$ cat src/rtl/aes_pkg.sv
// Shared AES types and helpers for the round-level datapath blocks.
// Byte k of a 128-bit state is state[127-8k -: 8]: byte 0 is the MSB byte,
// which matches the column-major AES state layout.
package aes_pkg;

  localparam int NBYTES = 16;

  typedef logic [127:0] state_t;
  typedef logic [7:0]   byte_t;

  // SubBytes sequencer FSM states.
  typedef enum logic [1:0] {
    SUB_IDLE  = 2'd0,
    SUB_ISSUE = 2'd1,
    SUB_DRAIN = 2'd2,
    SUB_DONE  = 2'd3
  } sub_seq_state_e;

  // Extract byte idx (0 = MSB byte) from a state.
  function automatic byte_t get_byte(input state_t s, input int idx);
    int lo;
    lo = 8 * (NBYTES - 1 - idx);
    return s[lo +: 8];
  endfunction

  // Return s with byte idx (0 = MSB byte) replaced by b.
  function automatic state_t put_byte(input state_t s, input int idx, input byte_t b);
    state_t r;
    int     lo;
    r = s;
    lo = 8 * (NBYTES - 1 - idx);
    r[lo +: 8] = b;
    return r;
  endfunction

endpackage

$ cat src/rtl/sub_bytes_seq.sv
// SubBytes sequencer: streams the 16 bytes of a captured AES state through an
// external synchronous S-Box stage one per cycle and reassembles the result.
//
// Handshake: start is a request that is honoured only in IDLE or DONE; the
// accepting edge is E0. busy is high from E0 until the completion edge.
// done is a one-cycle pulse coinciding with the first cycle state_out holds
// the new result; state_out is then held until the next accepted start.
//
// Timing: byte k is loaded into sbox_addr at edge Ek and tagged with its
// index. The tag walks a SBOX_LATENCY-deep pipe, so sbox_data for byte k is
// written into the assembly register at edge E(k+SBOX_LATENCY+1). The last
// byte lands at E(16+SBOX_LATENCY), which is also when state_out and done
// update.
module sub_bytes_seq #(
  parameter int SBOX_LATENCY = 1,
  parameter int NBYTES       = 16
) (
  input  logic         clk,
  input  logic         rst_n,
  input  logic         start,
  input  logic [127:0] state_in,
  output logic         busy,
  output logic         done,
  output logic [127:0] state_out,
  output logic [7:0]   sbox_addr,
  input  logic [7:0]   sbox_data
);

  import aes_pkg::*;

  localparam int IDX_W = $clog2(NBYTES);
  localparam int CNT_W = IDX_W + 1;
  localparam logic [CNT_W-1:0] LAST_CNT = CNT_W'(NBYTES - 1);
  localparam logic [IDX_W-1:0] LAST_IDX = IDX_W'(NBYTES - 1);

  // FSM
  sub_seq_state_e r_state;
  sub_seq_state_e w_state_nxt;

  // Datapath registers
  state_t           r_data;       // captured input state
  state_t           r_assy;       // result under assembly
  state_t           r_out;        // published result
  logic             r_done;
  byte_t            r_sbox_addr;
  logic [CNT_W-1:0] r_issue_cnt;  // next byte index to issue
  logic             r_iss_vld;    // sbox_addr carries a tagged byte this cycle
  logic [IDX_W-1:0] r_iss_idx;

  // Tag pipe, aligned with the S-Box latency
  logic [SBOX_LATENCY-1:0] r_pipe_vld;
  logic [IDX_W-1:0]        r_pipe_idx [SBOX_LATENCY];

  // Control decodes
  logic             w_accept;
  logic             w_issue;
  logic             w_last_issue;
  logic             w_cap;
  logic [IDX_W-1:0] w_cap_idx;
  logic             w_last_cap;
  state_t           w_assy_nxt;

  // Capture side: the oldest pipe stage says whether sbox_data is ours.
  assign w_cap      = r_pipe_vld[SBOX_LATENCY-1];
  assign w_cap_idx  = r_pipe_idx[SBOX_LATENCY-1];
  assign w_last_cap = w_cap && (w_cap_idx == LAST_IDX);
  assign w_assy_nxt = put_byte(r_assy, int'(w_cap_idx), sbox_data);

  // FSM state register.
  always_ff @(posedge clk or negedge rst_n) begin
    if (!rst_n) begin
      r_state <= SUB_IDLE;
    end else begin
      r_state <= w_state_nxt;
    end
  end

  // FSM next-state and control decodes.
  always_comb begin
    w_state_nxt  = r_state;
    w_accept     = 1'b0;
    w_issue      = 1'b0;
    w_last_issue = 1'b0;
    busy         = 1'b0;
    unique case (r_state)
      SUB_IDLE, SUB_DONE: begin
        if (start) begin
          w_accept    = 1'b1;
          w_state_nxt = SUB_ISSUE;
        end
      end
      SUB_ISSUE: begin
        busy    = 1'b1;
        w_issue = 1'b1;
        if (r_issue_cnt == LAST_CNT) begin
          w_last_issue = 1'b1;
          w_state_nxt  = SUB_DRAIN;
        end
      end
      SUB_DRAIN: begin
        busy = 1'b1;
        if (w_last_cap) begin
          w_state_nxt = SUB_DONE;
        end
      end
      default: begin
        w_state_nxt = SUB_IDLE;
      end
    endcase
  end

  // Input capture and byte issue towards the S-Box.
  always_ff @(posedge clk or negedge rst_n) begin
    if (!rst_n) begin
      r_data      <= '0;
      r_sbox_addr <= '0;
      r_issue_cnt <= '0;
      r_iss_vld   <= 1'b0;
      r_iss_idx   <= '0;
    end else if (w_accept) begin
      // Byte 0 is issued straight from state_in on the accepting edge.
      r_data      <= state_in;
      r_sbox_addr <= get_byte(state_in, 0);
      r_issue_cnt <= CNT_W'(1);
      r_iss_vld   <= 1'b1;
      r_iss_idx   <= '0;
    end else if (w_issue) begin
      r_sbox_addr <= get_byte(r_data, int'(r_issue_cnt));
      r_issue_cnt <= w_last_issue ? '0 : r_issue_cnt + CNT_W'(1);
      r_iss_vld   <= 1'b1;
      r_iss_idx   <= r_issue_cnt[IDX_W-1:0];
    end else begin
      // sbox_addr holds its last value; nothing new is tagged.
      r_iss_vld   <= 1'b0;
    end
  end

  // Tag pipe: shifts every cycle so each tag meets its S-Box output.
  always_ff @(posedge clk or negedge rst_n) begin
    if (!rst_n) begin
      r_pipe_vld <= '0;
      for (int i = 0; i < SBOX_LATENCY; i++) begin
        r_pipe_idx[i] <= '0;
      end
    end else begin
      r_pipe_vld[0] <= r_iss_vld;
      r_pipe_idx[0] <= r_iss_idx;
      for (int i = 1; i < SBOX_LATENCY; i++) begin
        r_pipe_vld[i] <= r_pipe_vld[i-1];
        r_pipe_idx[i] <= r_pipe_idx[i-1];
      end
    end
  end

  // Result assembly and publication on the last captured byte.
  always_ff @(posedge clk or negedge rst_n) begin
    if (!rst_n) begin
      r_assy <= '0;
      r_out  <= '0;
      r_done <= 1'b0;
    end else begin
      r_done <= w_last_cap;
      if (w_accept) begin
        r_assy <= '0;
      end else if (w_cap) begin
        r_assy <= w_assy_nxt;
      end
      if (w_last_cap) begin
        r_out <= w_assy_nxt;
      end
    end
  end

  assign done      = r_done;
  assign state_out = r_out;
  assign sbox_addr = r_sbox_addr;

endmodule
$ cat config.mk
export PLATFORM = ihp-sg13g2
export DESIGN_NAME = sub_bytes_seq
export DESIGN_NICKNAME = d
export VERILOG_FILES = /design/src/rtl/aes_pkg.sv /design/src/rtl/sub_bytes_seq.sv
export SDC_FILE = /design/constraint.sdc
export NUM_CORES = 1
export LEC_CHECK = 0
export ABC_CLOCK_PERIOD_IN_PS = 1300
export BUFFER_PORTS_ARGS = -buffer_cell sg13g2_buf_2
export CAP_MARGIN = 20
export CORE_UTILIZATION = 25
export DETAILED_ROUTE_END_ITERATION = 6
export GPL_ROUTABILITY_DRIVEN = 0
export PLACE_DENSITY = 0.48
export SLEW_MARGIN = 20
export SYNTH_ARGS = -nofsm -noshare
export SYNTH_HDL_FRONTEND = slang
export SYNTH_SLANG_ARGS = --single-unit
$ cat constraint.sdc
create_clock -name clk -period 1.3 [get_ports clk]
set_input_delay 0.13 -clock clk [delete_from_list [all_inputs] [get_ports clk]]
set_output_delay 0.13 -clock clk [all_outputs]
set_load 0.01 [all_outputs]
==> metrics.md, run 1 <==
| Metric | Value |
|---|---|
| Critical R2R Launch | `r_state[0]$_DFFE_PN0P_` |
| Arrival time of the worst setup path | `1.40 ns` |
| Endpoint of the worst register-to-register path | `r_data[72]$_DFFE_PN0P_` |
| Setup Crit Path Kind | `flop to flop` |
| Combined flip-flop and latch cell area | `roughly 20000 um2` |
| Min-delay src | `state_in[113]` |
| Count of antenna diodes in the layout | `0` |
| Num ports | `about 280` |
| Fin cells | `roughly 2500` |
| Max Cap Violations | `0` |
| Number of levels the H-tree was split into | `3` |
| DRT antenna net count | `0` |
| Port bufs | `276` |
| Max-fanout violation count | `0` |
| Number of cells after detailed placement | `~2300` |
| Number of antenna violations at the first check in global routing | `0` |
| DIE HEIGHT | `between 400 and 500 um` |
| Die Outline Area | `roughly 160000 um2` |
| Maximum net fanout on the critical path | `7` |
| PD cells | `1200 nW/um2` |
| Standard-cell row count | `97` |
| Tap cell instance count | `0` |
| Clock tree root buffer cell | `buf_16` |
| Required time of the critical path | `roughly 1.5 ns` |
| Number of detailed-routing iterations run before antenna repair | `4` |
| Max incr delay on CP | `0.23 ns` |
| Avg Vias per Cell | `approximately 6.1` |
| TritonCTS clock tree | `built` |
| Distinct cell type count after synthesis | `34` |
| Growth of design area from synthesis to finish | `25.4%` |
| Outcome | `finished, final reports clean` |
| Post-Syn Nets | `between 1500 and 2000` |
| Worst Setup Slack post-DPL | `-0.00548 ns` |
| Number of buffers created by CTS | `60` |
| Kind of path behind the tightest hold check | `input pin to flop` |
| Maximum number of pins on one net before global-route repair | `9` |
| Startpoint kind of the worst setup timing path | `flop` |
| Number of buffer and inverter instances along the worst setup path | `3` |
| Delay-heaviest family, CP | `buffers and inverters` |
| Later-pin clock latency in the skew report | `between 0.2 and 0.3 ns` |
| Setup repair after global routing missed its margin | `true` |
| Fin Clk Skew | `0.00947 ns` |
| Effective utilization at floorplan | `25.3%` |
| Routed Wire Length | `between 80 and 90 mm` |
| Achievable frequency | `between 0.8 and 0.9 GHz` |
| Synth Register Bits | `between 400 and 500` |
| CP Cell Sequence | `nand2b_1 -> and3_2 -> buf_8 -> buf_2 -> buf_2 -> mux2_1` |
| Syn avg cell area | `between 15 and 20 um2` |
| Summed instance area of the synthesized netlist | `between 30000 and 40000 um2` |
| Clock transition at the register clock pins on the worst setup and hold paths after CTS | `~0.03 ns` |
| Wire length of the first global-routing pass | `125 mm` |
| Flop-to-flop setup slack | `0.08 ns` |
| Part of the cycle the worst path needs | `93.7%` |
| Total number of vias | `around 15000` |
| Final routed wire length divided by cell count | `34.2 um` |
| Post-route setup slack | `between 0.08 and 0.09 ns` |
| Kind of end point of the critical path | `flop` |
| Half-perimeter wire length of the detailed placement result | `between 60 and 70 mm` |
| Total count of hold-check failures in the final report | `0` |
| First-iteration detailed-routing DRC count | `between 600 and 700` |
| Global-route congestion overflow total | `0` |
| Transition time at the pin with the least slew margin | `about 0.31 ns` |
| Area of combinational cells with multiple inputs | `~12000 um2` |
| All-layer global routing usage | `between 6 and 7%` |
| Max-slew violation count | `0` |
| Setup violation total in the final timing report | `0` |
| Register area share after synthesis | `between 50% and 60%` |
| Rel. slew slack | `87.6%` |
| Core ar. | `approximately 140000 um2` |
| Synthesized netlist cell count | `around 1800` |
| Number of filler cells placed in the layout | `roughly 9000` |
| Count of yosys warnings during synthesis | `1` |
| Final net count | `around 2600` |
| Most common cell type on the critical path | `buf_2` |
| DRC | `0` |
| Worst Hold Path Cells | `2` |
| Min Tclk post-route | `around 1.2 ns` |
| Overall die width | `a little over 400 um` |
| CTS Buffer Depth | `3` |
| Hold Crit Endpoint | `r_data[113]$_DFFE_PN0P_` |
| Number of global-route vias before repair | `~16000` |
| FF-to-FF path depth | `6` |
| # clock sinks | `402` |
| Ratio of cells with drive above 1 in the final layout | `21.9%` |
| Leakage | `roughly 6100 nW` |
| Cell with the largest stage delay on the worst path | `dfrbpq_1` |
| Maximum vdd drop | `approximately 22000 uV` |
## power by group
part / total (mW) / internal (mW) / switching (mW)
combinational: 13.9 / 6.84 / 7.08
clock: 11.2 / 7.37 / 3.86
sequential: 26.5 / 24.5 / 2.03
total: 51.7 / 38.7 / 13.0
## how the worst max path moves through the flow
stage,slack (ns),startpoint,endpoint,cells past startpoint
CTS,0.007,r_issue_cnt[2]$_DFFE_PN0P_,sbox_addr[7]$_DFFE_PN0P_,7
global placement,-0.005,r_pipe_idx[3]$_DFF_PN0_,state_out[26]$_DFFE_PN0P_,7
detailed placement,-0.005,r_pipe_idx[3]$_DFF_PN0_,state_out[26]$_DFFE_PN0P_,7
global route,-0.003,r_pipe_idx[2]$_DFF_PN0_,state_out[96]$_DFFE_PN0P_,8
finish,0.08,r_state[0]$_DFFE_PN0P_,r_data[72]$_DFFE_PN0P_,6
floorplan,0.19,r_state[1]$_DFFE_PN0P_,r_data[27]$_DFFE_PN0P_,8
## cells in the final DEF (no fill, tap or decap), drive strengths merged, types with 12 or more instances in the layout
cell         count
o21ai          154
nand2          265
buf            716
inv             23
a21oi          258
and2            20
nor2b          107
nand3          123
nand2b          14
mux2           166
nor3            12
dfrbpq         402
nor2            59
dlygate4sd3    106
## final cells by class
type,count,share of cell area (%)
clock buffers,66,6.94
inverters,23,0.320
multi-input cells,1224,28.8
flip-flops and latches,402,45.7
repair buffers,756,18.2
## cell usage after synthesis
master / n / area share (%)
a21o_1: 6 / 0.22
nor2_1: 57 / 1.2
and2_1: 20 / 0.53
mux2_1: 166 / 8.8
mux4_1: 6 / 0.66
buf_4: 7 / 0.30
or2_1: 6 / 0.16
nor2b_2: 1 / 0.037
nor4_1: 8 / 0.25
nor3_1: 11 / 0.29
a221oi_1: 6 / 0.25
a21oi_1: 258 / 6.8
a22oi_1: 4 / 0.13
buf_1: 59 / 1.2
dfrbpq_1: 402 / 57
nor2_2: 2 / 0.063
xnor2_1: 1 / 0.042
nand3_1: 123 / 3.2
o21ai_1: 154 / 4.1
and3_1: 2 / 0.074
buf_2: 70 / 1.8
nand2b_1: 12 / 0.32
nor3_2: 1 / 0.047
buf_8: 41 / 2.8
inv_1: 22 / 0.35
buf_16: 1 / 0.13
nand3b_1: 3 / 0.11
nand2_2: 12 / 0.38
nand2b_2: 2 / 0.084
nor2b_1: 106 / 2.8
nand2_1: 253 / 5.3
or3_1: 2 / 0.074
nand4_1: 2 / 0.063
inv_8: 1 / 0.053
## state kept, by name (all words and copies together), names as in the netlist, 2 cells and up
signal / flops
sbox_addr: 8
r_iss_idx: 4
r_assy: 120
r_issue_cnt: 5
r_pipe_idx: 4
r_state: 2
state_out: 128
r_data: 128
## cells by family after synthesis
kind of cell    Yosys count  synth area share, %
xor+xnor                  1               0.0422
compound gates          428                 11.5
flops                   402                 57.3
mux                     172                 9.42
buf+inv                 201                 6.73
simple gates            623                 15.1
## metal layers
layer   track usage (%)  wire [um]  vias up
Metal1                -          -     7852
Metal2             15.0      42600     7085
Metal5                0          0        -
Metal3             11.5      41200      147
Metal4           0.0431        779        0
## stage by stage
| stage | power (mW) | cell area [um2] | TNS (ns) | hold WS (ns) | utilization [%] |
|---|---|---|---|---|---|
| floorplan | 34.7 | 34400 | 0 | 0.184 | - |
| global placement | 40.2 | 38200 | -0.00767 | 0.203 | 28.1 |
| detailed placement | 40.5 | 38300 | -0.00742 | 0.203 | 28.2 |
| CTS | 52.0 | 42900 | 0 | 0.000290 | 31.6 |
| global route | 54.3 | 43100 | -0.00509 | 0.00498 | 31.7 |
| finish | 51.7 | 43100 | 0 | 0.0484 | 31.7 |
## what timing repair did
action | 4_1_cts | 5_1_grt
setup buffers | 0 | 0
cloned | 0 | 0
pin swaps | 0 | 1
endpoints found under the setup margin | 5 | 203
gates resized for setup | 4 | 40
endpoints found under the hold margin | 100 | 6
hold buffers | 100 | 6
(Power assumes the default switching activity.)
==> inputs of run 2 (changes only) <==
==> constraint.sdc (replaced) <==
create_clock -name clk -period 1.3 [get_ports clk]
set_input_delay 0.13 -clock clk [delete_from_list [all_inputs] [get_ports clk]]
set_output_delay 0.13 -clock clk [all_outputs]
set_load 0.1 [all_outputs]
==> run 2 against run 1 <==
Net effect:
- core utilization about the same
- worst hold slack improved by 0.0031 ns
- clock power about the same
- clock skew increased by 0.0056 ns
- sequential cell count unchanged
- critical path type unchanged
- highest routed layer unchanged
==> metrics.md, run 2 (synthesis gave the netlist of run 1 again) <==
| Metric | Value |
|---|---|
| Outcome | `finished, final reports clean` |
| Clock tree root buffer cell | `buf_16` |
| Standard-cell row count | `97 (unchanged)` |
| Transition time at the pin with the least slew margin | `0.310 ns (+0.000130 ns)` |
| Switching pwr | `19.4 mW (+50%)` |
| Die Outline Area | `165000 um2 (unchanged)` |
| Fin Clk Skew | `0.0150 ns (+0.00558 ns)` |
| PD cells | `1350 nW/um2 (+13%)` |
| Fin cells | `2474 (+0.12%)` |
| Part of the cycle the worst path needs | `94.2% (+0.50 points)` |
| Wire length of the first global-routing pass | `124 mm (-0.41%)` |
| CTS Buffer Depth | `3 (unchanged)` |
| Growth of design area from synthesis to finish | `25.4% (about the same)` |
| Wire length on Metal4 | `735 um (-5.6%)` |
| Combinational share of power | `35.1% (+8.2 points)` |
| DRC | `0 (unchanged)` |
| Post-CTS setup buffers | `0 (unchanged)` |
| Half-perimeter wire length of the detailed placement result | `66.0 mm (about the same)` |
| Commonest non-fill, non-tap cell in the layout | `dfrbpq_1` |
| DRT antenna net count | `0 (unchanged)` |
| CP Cell Sequence | `nand2_2 -> or2_1 -> or2_1 -> buf_4 -> buf_1 -> buf_1 -> o21ai_1` |
| Count of antenna diodes in the layout | `0 (unchanged)` |
| Final design instance area without fill | `43100 um2 (about the same)` |
| Number of cells after detailed placement | `2299 (unchanged)` |
| Number of antenna violations at the first check in global routing | `0 (unchanged)` |
| Setup violation total in the final timing report | `0 (unchanged)` |
| Total count of hold-check failures in the final report | `0 (unchanged)` |
| Min Tclk post-route | `1.22 ns (+0.00647 ns)` |
| Effective utilization at floorplan | `25.3% (unchanged)` |
| Maximum vdd drop | `45100 uV (+110%)` |
| Leakage | `6110 nW (about the same)` |
| Later-pin clock latency in the skew report | `0.30 ns (about the same)` |
| Required time of the critical path | `1.46 ns (-0.02 ns)` |
| Placement Cell Area | `38300 um2 (unchanged)` |
| Clk network pwr share | `19.3% (-2.4 points)` |
| All-layer global routing usage | `6.56% (about the same)` |
| Clock transition at the register clock pins on the worst setup and hold paths after CTS | `0.03 ns (about the same)` |
| Number of detailed-routing iterations run before antenna repair | `5 (+1)` |
| Global-route congestion overflow total | `0 (unchanged)` |
| Port bufs | `276 (unchanged)` |
| Number of buffer and inverter instances along the worst setup path | `3 (unchanged)` |
| Post-route Metal2 wirelength | `42.4 mm (-0.57%)` |
| Startpoint kind of the worst setup timing path | `flop` |
| Maximum number of pins on one net before global-route repair | `9 (unchanged)` |
| Max Cap Violations | `0 (unchanged)` |
| Max incr delay on CP | `0.23 ns (about the same)` |
| Number of levels the H-tree was split into | `3 (unchanged)` |
| Setup Crit Path Kind | `flop to flop` |
| Kind of path behind the tightest hold check | `input pin to flop` |
| Cell with the largest stage delay on the worst path | `dfrbpq_2` |
| Max-slew violation count | `0 (unchanged)` |
| Overall die width | `406 um (unchanged)` |
| Setup repair after global routing missed its margin | `true` |
| Achievable frequency | `0.817 GHz (-0.53%)` |
| Post-route setup slack | `0.0757 ns (-0.00647 ns)` |
| Num ports | `277 (unchanged)` |
| Total number of vias | `15055 (-0.19%)` |
| Avg Vias per Cell | `6.09 (-0.31%)` |
| Total power | `58.2 mW (+13%)` |
| Worst Setup Slack post-DPL | `-0.0372 ns (-0.0317 ns)` |
| Reg power frac | `45.6% (-5.7 points)` |
| # clock sinks | `402 (unchanged)` |
| Final routed wire length divided by cell count | `34.2 um (about the same)` |
| Number of buffers created by CTS | `60 (unchanged)` |
| Maximum net fanout on the critical path | `8 (+1)` |
| Fraction of power spent switching nets | `33.4% (+8.3 points)` |
| Tap cell instance count | `0 (unchanged)` |
| Total Metal3 wirelength after detailed routing | `41.5 mm (+0.89%)` |
| Ratio of cells with drive above 1 in the final layout | `21.3% (-0.59 points)` |
| TritonCTS clock tree | `built` |
| Internal Dissipation | `38.8 mW (+0.19%)` |
| First-iteration detailed-routing DRC count | `607 (-13%)` |
| Kind of end point of the critical path | `flop` |
| Core ar. | `136000 um2 (unchanged)` |
| Routed Wire Length | `84.6 mm (about the same)` |
| Final net count | `2609 (+0.12%)` |
| Delay-heaviest family, CP | `buffers and inverters` |
| Rel. slew slack | `87.6% (about the same)` |
| DIE HEIGHT | `406 um (unchanged)` |
| Arrival time of the worst setup path | `1.38 ns (-0.02 ns)` |
| Number of global-route vias before repair | `16118 (-1.4%)` |
| Max-fanout violation count | `0 (unchanged)` |
| Top library cells by usage in the layout, fill and taps aside | `dfrbpq_1 (396), buf_2 (371), a21oi_1 (258)` |
## run 2: cell count changes in the layout (fill, tap and decap cells not counted), sizes merged
cell / change
dlygate4sd3: +3
## run 2: worst paths after layout
| kind | from | end | slack, ns | cells past startpoint |
|---|---|---|---|---|
| max in group asynchronous | rst_n | sbox_addr[7]$_DFFE_PN0P_ | 0.51 | 4 |
| min in group asynchronous | rst_n | r_assy[67]$_DFFE_PN0P_ | 0.30 | 2 |
| hold / removal | state_in[94] | r_data[94]$_DFFE_PN0P_ | 0.05 | 2 |
| setup reg to reg | r_pipe_idx[0]$_DFF_PN0_ | state_out[54]$_DFFE_PN0P_ | 0.08 | 7 |
| setup / recovery | r_pipe_idx[0]$_DFF_PN0_ | state_out[54]$_DFFE_PN0P_ | 0.08 | 7 |
| hold reg to reg | r_iss_vld$_DFF_PN0_ | r_pipe_vld$_DFF_PN0_ | 0.21 | 0 |
## run 2: area by class of cell
class,count,area [um2]
multi-input cells,1224,12400
inverters,23,138
clock buffers,66,2990
flip-flops and latches,402,19700
fillers,8733,92700
repair buffers,759,7880
## run 2: worst register-to-register path, delay by kind of cell (launching register included)
family                 cells  stage delay (ns)
AOI/OAI and AO/OA          1             0.11
DFF                        1             0.23
and+or+nand+nor            3             0.35
buffers and inverters      3             0.41
## run 2: power by group through the flow
stage          registers, mW  logic (mW)  clock network (mW)
4_1_cts                 26.6        20.6                11.4
3_5_place_dp            26.7        20.3                   0
3_3_place_gp            26.6        20.2                   0
2_1_floorplan           32.7        8.60                   0
5_1_grt                 27.0        21.9                11.9
6_report                26.5        20.4                11.2
## run 2: layer usage
metal / track usage, % / part of all wire [%] / vias up
Metal3: 11.6 / 49 / 128
Metal1: - / - / 7851
Metal2: 14.8 / 50 / 7076
Metal5: 0 / 0 / -
Metal4: 0 / 0.87 / 0
## run 2: repair_timing
item                                   4_1_cts  5_1_grt
endpoints found under the hold margin      109        0
gates resized for setup                      9       21
setup endpoints to repair                    7      145
pin swaps                                    0        1
hold buffers                               109        0
gates cloned                                 0        0
## run 2: stage by stage
step                setup TNS (ns)  util (%)  hold WS [ns]
CTS                              0      31.7      0.000268
detailed placement          -0.113      28.2         0.219
global placement           -0.0110      28.1         0.206
global route              -0.00306      31.7      0.000248
floorplan                        0         -         0.184
finish                           0      31.7        0.0515
==> inputs of run 3 (changes only) <==
--- a/config.mk
+++ b/config.mk
@@ -11,7 +11,7 @@
 export CORE_UTILIZATION = 25
 export DETAILED_ROUTE_END_ITERATION = 6
 export GPL_ROUTABILITY_DRIVEN = 0
-export PLACE_DENSITY = 0.48
+export HOLD_SLACK_MARGIN = 0.06
 export SLEW_MARGIN = 20
 export SYNTH_ARGS = -nofsm -noshare
 export SYNTH_HDL_FRONTEND = slang
==> run 3 against run 2 <==
Net effect:
- power increased by 0.35%
- design area increased by 0.83%
- non-clock buffer count increased by 8
==> metrics.md, run 3 (synthesis gave the netlist of run 1 again) <==
| Metric | Value |
|---|---|
| CTS Buffer Depth | `3 (unchanged)` |
| DRT antenna net count | `0 (unchanged)` |
| CP Cell Sequence | `buf_8 -> buf_1 -> buf_1 -> o21ai_1 -> a21oi_1 -> o21ai_1 -> o21ai_1` |
| All-layer global routing usage | `6.59% (+0.034 points)` |
| Growth of design area from synthesis to finish | `26.5%` |
| Overall die width | `406 um (unchanged)` |
| Number of levels the H-tree was split into | `3 (unchanged)` |
| Count of antenna diodes in the layout | `0 (unchanged)` |
| Worst Setup Slack post-DPL | `-0.127 ns (-0.0902 ns)` |
| Arrival time of the worst setup path | `1.41 ns (+0.03 ns)` |
| FF-to-FF path depth | `7 (unchanged)` |
| Metal2 global-route usage | `15.5% (+0.68 points)` |
| Number of buffers created by CTS | `60 (unchanged)` |
| Port bufs | `276 (unchanged)` |
| Clock tree root buffer cell | `buf_16` |
| Total number of vias | `15298 (+1.6%)` |
| Metal3 global-route usage | `11.2% (-0.46 points)` |
| Combined flip-flop and latch cell area | `19700 um2 (about the same)` |
| Setup Crit Path Kind | `flop to flop` |
| Flop-to-flop setup slack | `0.06 ns (-0.02 ns)` |
| Fin cells | `2482 (+0.32%)` |
| Final net count | `2617 (+0.31%)` |
| Core ar. | `136000 um2 (unchanged)` |
| Number of filler cells placed in the layout | `8623 (-1.3%)` |
| Rel. slew slack | `86.8% (-0.83 points)` |
| Num ports | `277 (unchanged)` |
| Total power | `58.4 mW (+0.35%)` |
| Number of buffer and inverter instances along the worst setup path | `3 (unchanged)` |
| TritonCTS clock tree | `built` |
| Number of detailed-routing iterations run before antenna repair | `5 (unchanged)` |
| Number of global-route vias before repair | `15792 (-2.0%)` |
| Final routed wire length divided by cell count | `34.4 um (+0.48%)` |
| Crit path from | `r_issue_cnt[0]$_DFFE_PN0P_` |
| Min Tclk post-route | `1.24 ns (+0.0183 ns)` |
| Leakage | `6110 nW (about the same)` |
| Setup violation total in the final timing report | `0 (unchanged)` |
| Cell count along the critical path | `7 (unchanged)` |
| Top library cells by usage in the layout, fill and taps aside | `dfrbpq_1 (400), buf_2 (348), a21oi_1 (258)` |
| Post-route setup slack | `0.0574 ns (-0.0183 ns)` |
| Maximum net fanout on the critical path | `8 (unchanged)` |
| Delay-heaviest family, CP | `compound AO/OA/AOI/OAI gates` |
| Maximum vdd drop | `20800 uV (-54%)` |
| Setup repair after global routing missed its margin | `true` |
| First-iteration detailed-routing DRC count | `818 (+35%)` |
| Number of cells after detailed placement | `2287 (-0.52%)` |
| Startpoint kind of the worst setup timing path | `flop` |
| Achievable frequency | `0.805 GHz (-1.5%)` |
| PD cells | `1340 nW/um2 (-0.48%)` |
| DRC | `0 (unchanged)` |
| Maximum number of pins on one net before global-route repair | `9 (unchanged)` |
| # clock sinks | `402 (unchanged)` |
| Avg Vias per Cell | `6.16 (+1.3%)` |
| Later-pin clock latency in the skew report | `0.30 ns (about the same)` |
| Total count of hold-check failures in the final report | `0 (unchanged)` |
| Endpoint of the worst register-to-register path | `sbox_addr[3]$_DFFE_PN0P_` |
| Wire length of the first global-routing pass | `124 mm (about the same)` |
| Most heavily used metal layer in global routing | `Metal2` |
| Cell with the largest stage delay on the worst path | `dfrbpq_1` |
| Most common cell type on the critical path | `o21ai_1` |
| Required time of the critical path | `1.46 ns (about the same)` |
| Part of the cycle the worst path needs | `95.6% (+1.4 points)` |
| Critical R2R Launch | `r_issue_cnt[0]$_DFFE_PN0P_` |
| Max incr delay on CP | `0.27 ns (+0.04 ns)` |
| Kind of path behind the tightest hold check | `input pin to flop` |
| Ratio of cells with drive above 1 in the final layout | `20.6% (-0.63 points)` |
| Tap cell instance count | `0 (unchanged)` |
| Commonest non-fill, non-tap cell in the layout | `dfrbpq_1` |
| DIE HEIGHT | `406 um (unchanged)` |
| Standard-cell row count | `97 (unchanged)` |
| Max-slew violation count | `0 (unchanged)` |
| Number of antenna violations at the first check in global routing | `1 (+1)` |
| Placement Cell Area | `38300 um2 (about the same)` |
| Die Outline Area | `165000 um2 (unchanged)` |
| Outcome | `finished, final reports clean` |
| Effective utilization at floorplan | `25.3% (unchanged)` |
| Kind of end point of the critical path | `flop` |
| Metal4 Resource Use GR | `0.0456% (+0.046 points)` |
| Global-route congestion overflow total | `0 (unchanged)` |
| Max Cap Violations | `0 (unchanged)` |
| Routed Wire Length | `85.3 mm (+0.81%)` |
| Fin Clk Skew | `0.0148 ns (-0.000285 ns)` |
| Area of combinational cells with multiple inputs | `12400 um2 (about the same)` |
| Max-fanout violation count | `0 (unchanged)` |
| Clock transition at the register clock pins on the worst setup and hold paths after CTS | `0.03 ns (about the same)` |
| Transition time at the pin with the least slew margin | `0.331 ns (+0.0208 ns)` |
| Capture point of the worst path | `sbox_addr[3]$_DFFE_PN0P_` |
| Half-perimeter wire length of the detailed placement result | `64.1 mm (-2.9%)` |
| Final design instance area without fill | `43500 um2 (+0.83%)` |
==> run 3: changes by cell type in the layout (fill, tap and decap cells not counted), sizes merged <==
cell	previous run	this run
dlygate4sd3	109	125
buf	716	708
==> run 3: metal layers <==
layer / up-vias / wire [um]
Metal2: 7151 / 43100
Metal4: 0 / 2260
Metal3: 284 / 40000
Metal1: 7863 / -
Metal5: - / 0
==> run 3: worst register-to-register path, stage delays in order, from the launching register on <==
cell and delay, ns:
dfrbpq_1 0.27, buf_8 0.14, buf_1 0.13, buf_1 0.13, o21ai_1 0.11, a21oi_1 0.16
o21ai_1 0.08, o21ai_1 0.09
==> run 3: final cells by class <==
cell class,count,share of cell area [%]
Multi-Input combinational cell,1224,28.6
Timing Repair Buffer,767,18.9
Sequential cell,402,45.3
Clock buffer,66,6.88
Inverter,23,0.317
==> run 3: timing repair <==
| item | CTS | global route |
|---|---|---|
| setup endpoints to repair | 31 | 130 |
| endpoints found under the hold margin | 126 | 1 |
| setup buffers | 0 | 4 |
| cloned | 0 | 0 |
| gates resized for setup | 7 | 28 |
| pin swaps | 0 | 1 |
| hold buffers | 124 | 1 |
==> run 3: report_power, final <==
group | switching (mW) | internal (mW) | total, mW
combinational | 13.4 | 6.99 | 20.4
sequential | 2.29 | 24.5 | 26.8
clock | 3.88 | 7.37 | 11.3
total | 19.6 | 38.8 | 58.4
==> run 3: how the worst min path moves through the flow <==
| stage | to | cells past startpoint | start |
|---|---|---|---|
| CTS | r_data[125]$_DFFE_PN0P_ | 3 | state_in[125] |
| global route | r_data[122]$_DFFE_PN0P_ | 3 | state_in[122] |
| floorplan | r_pipe_vld$_DFF_PN0_ | 0 | r_iss_vld$_DFF_PN0_ |
| detailed placement | r_pipe_vld$_DFF_PN0_ | 0 | r_iss_vld$_DFF_PN0_ |
| global placement | r_pipe_vld$_DFF_PN0_ | 0 | r_iss_vld$_DFF_PN0_ |
| finish | r_state[1]$_DFFE_PN0P_ | 4 | start |
==> run 3: per-stage QoR <==
step	TNS [ns]	hold WS (ns)	utilization, %
floorplan	0	0.184	-
global placement	0	0.186	28.2
detailed placement	-1.41	0.186	28.2
CTS	-0.0265	0.0600	31.9
global route	-0.359	0.0631	32.0
finish	0	0.103	32.0
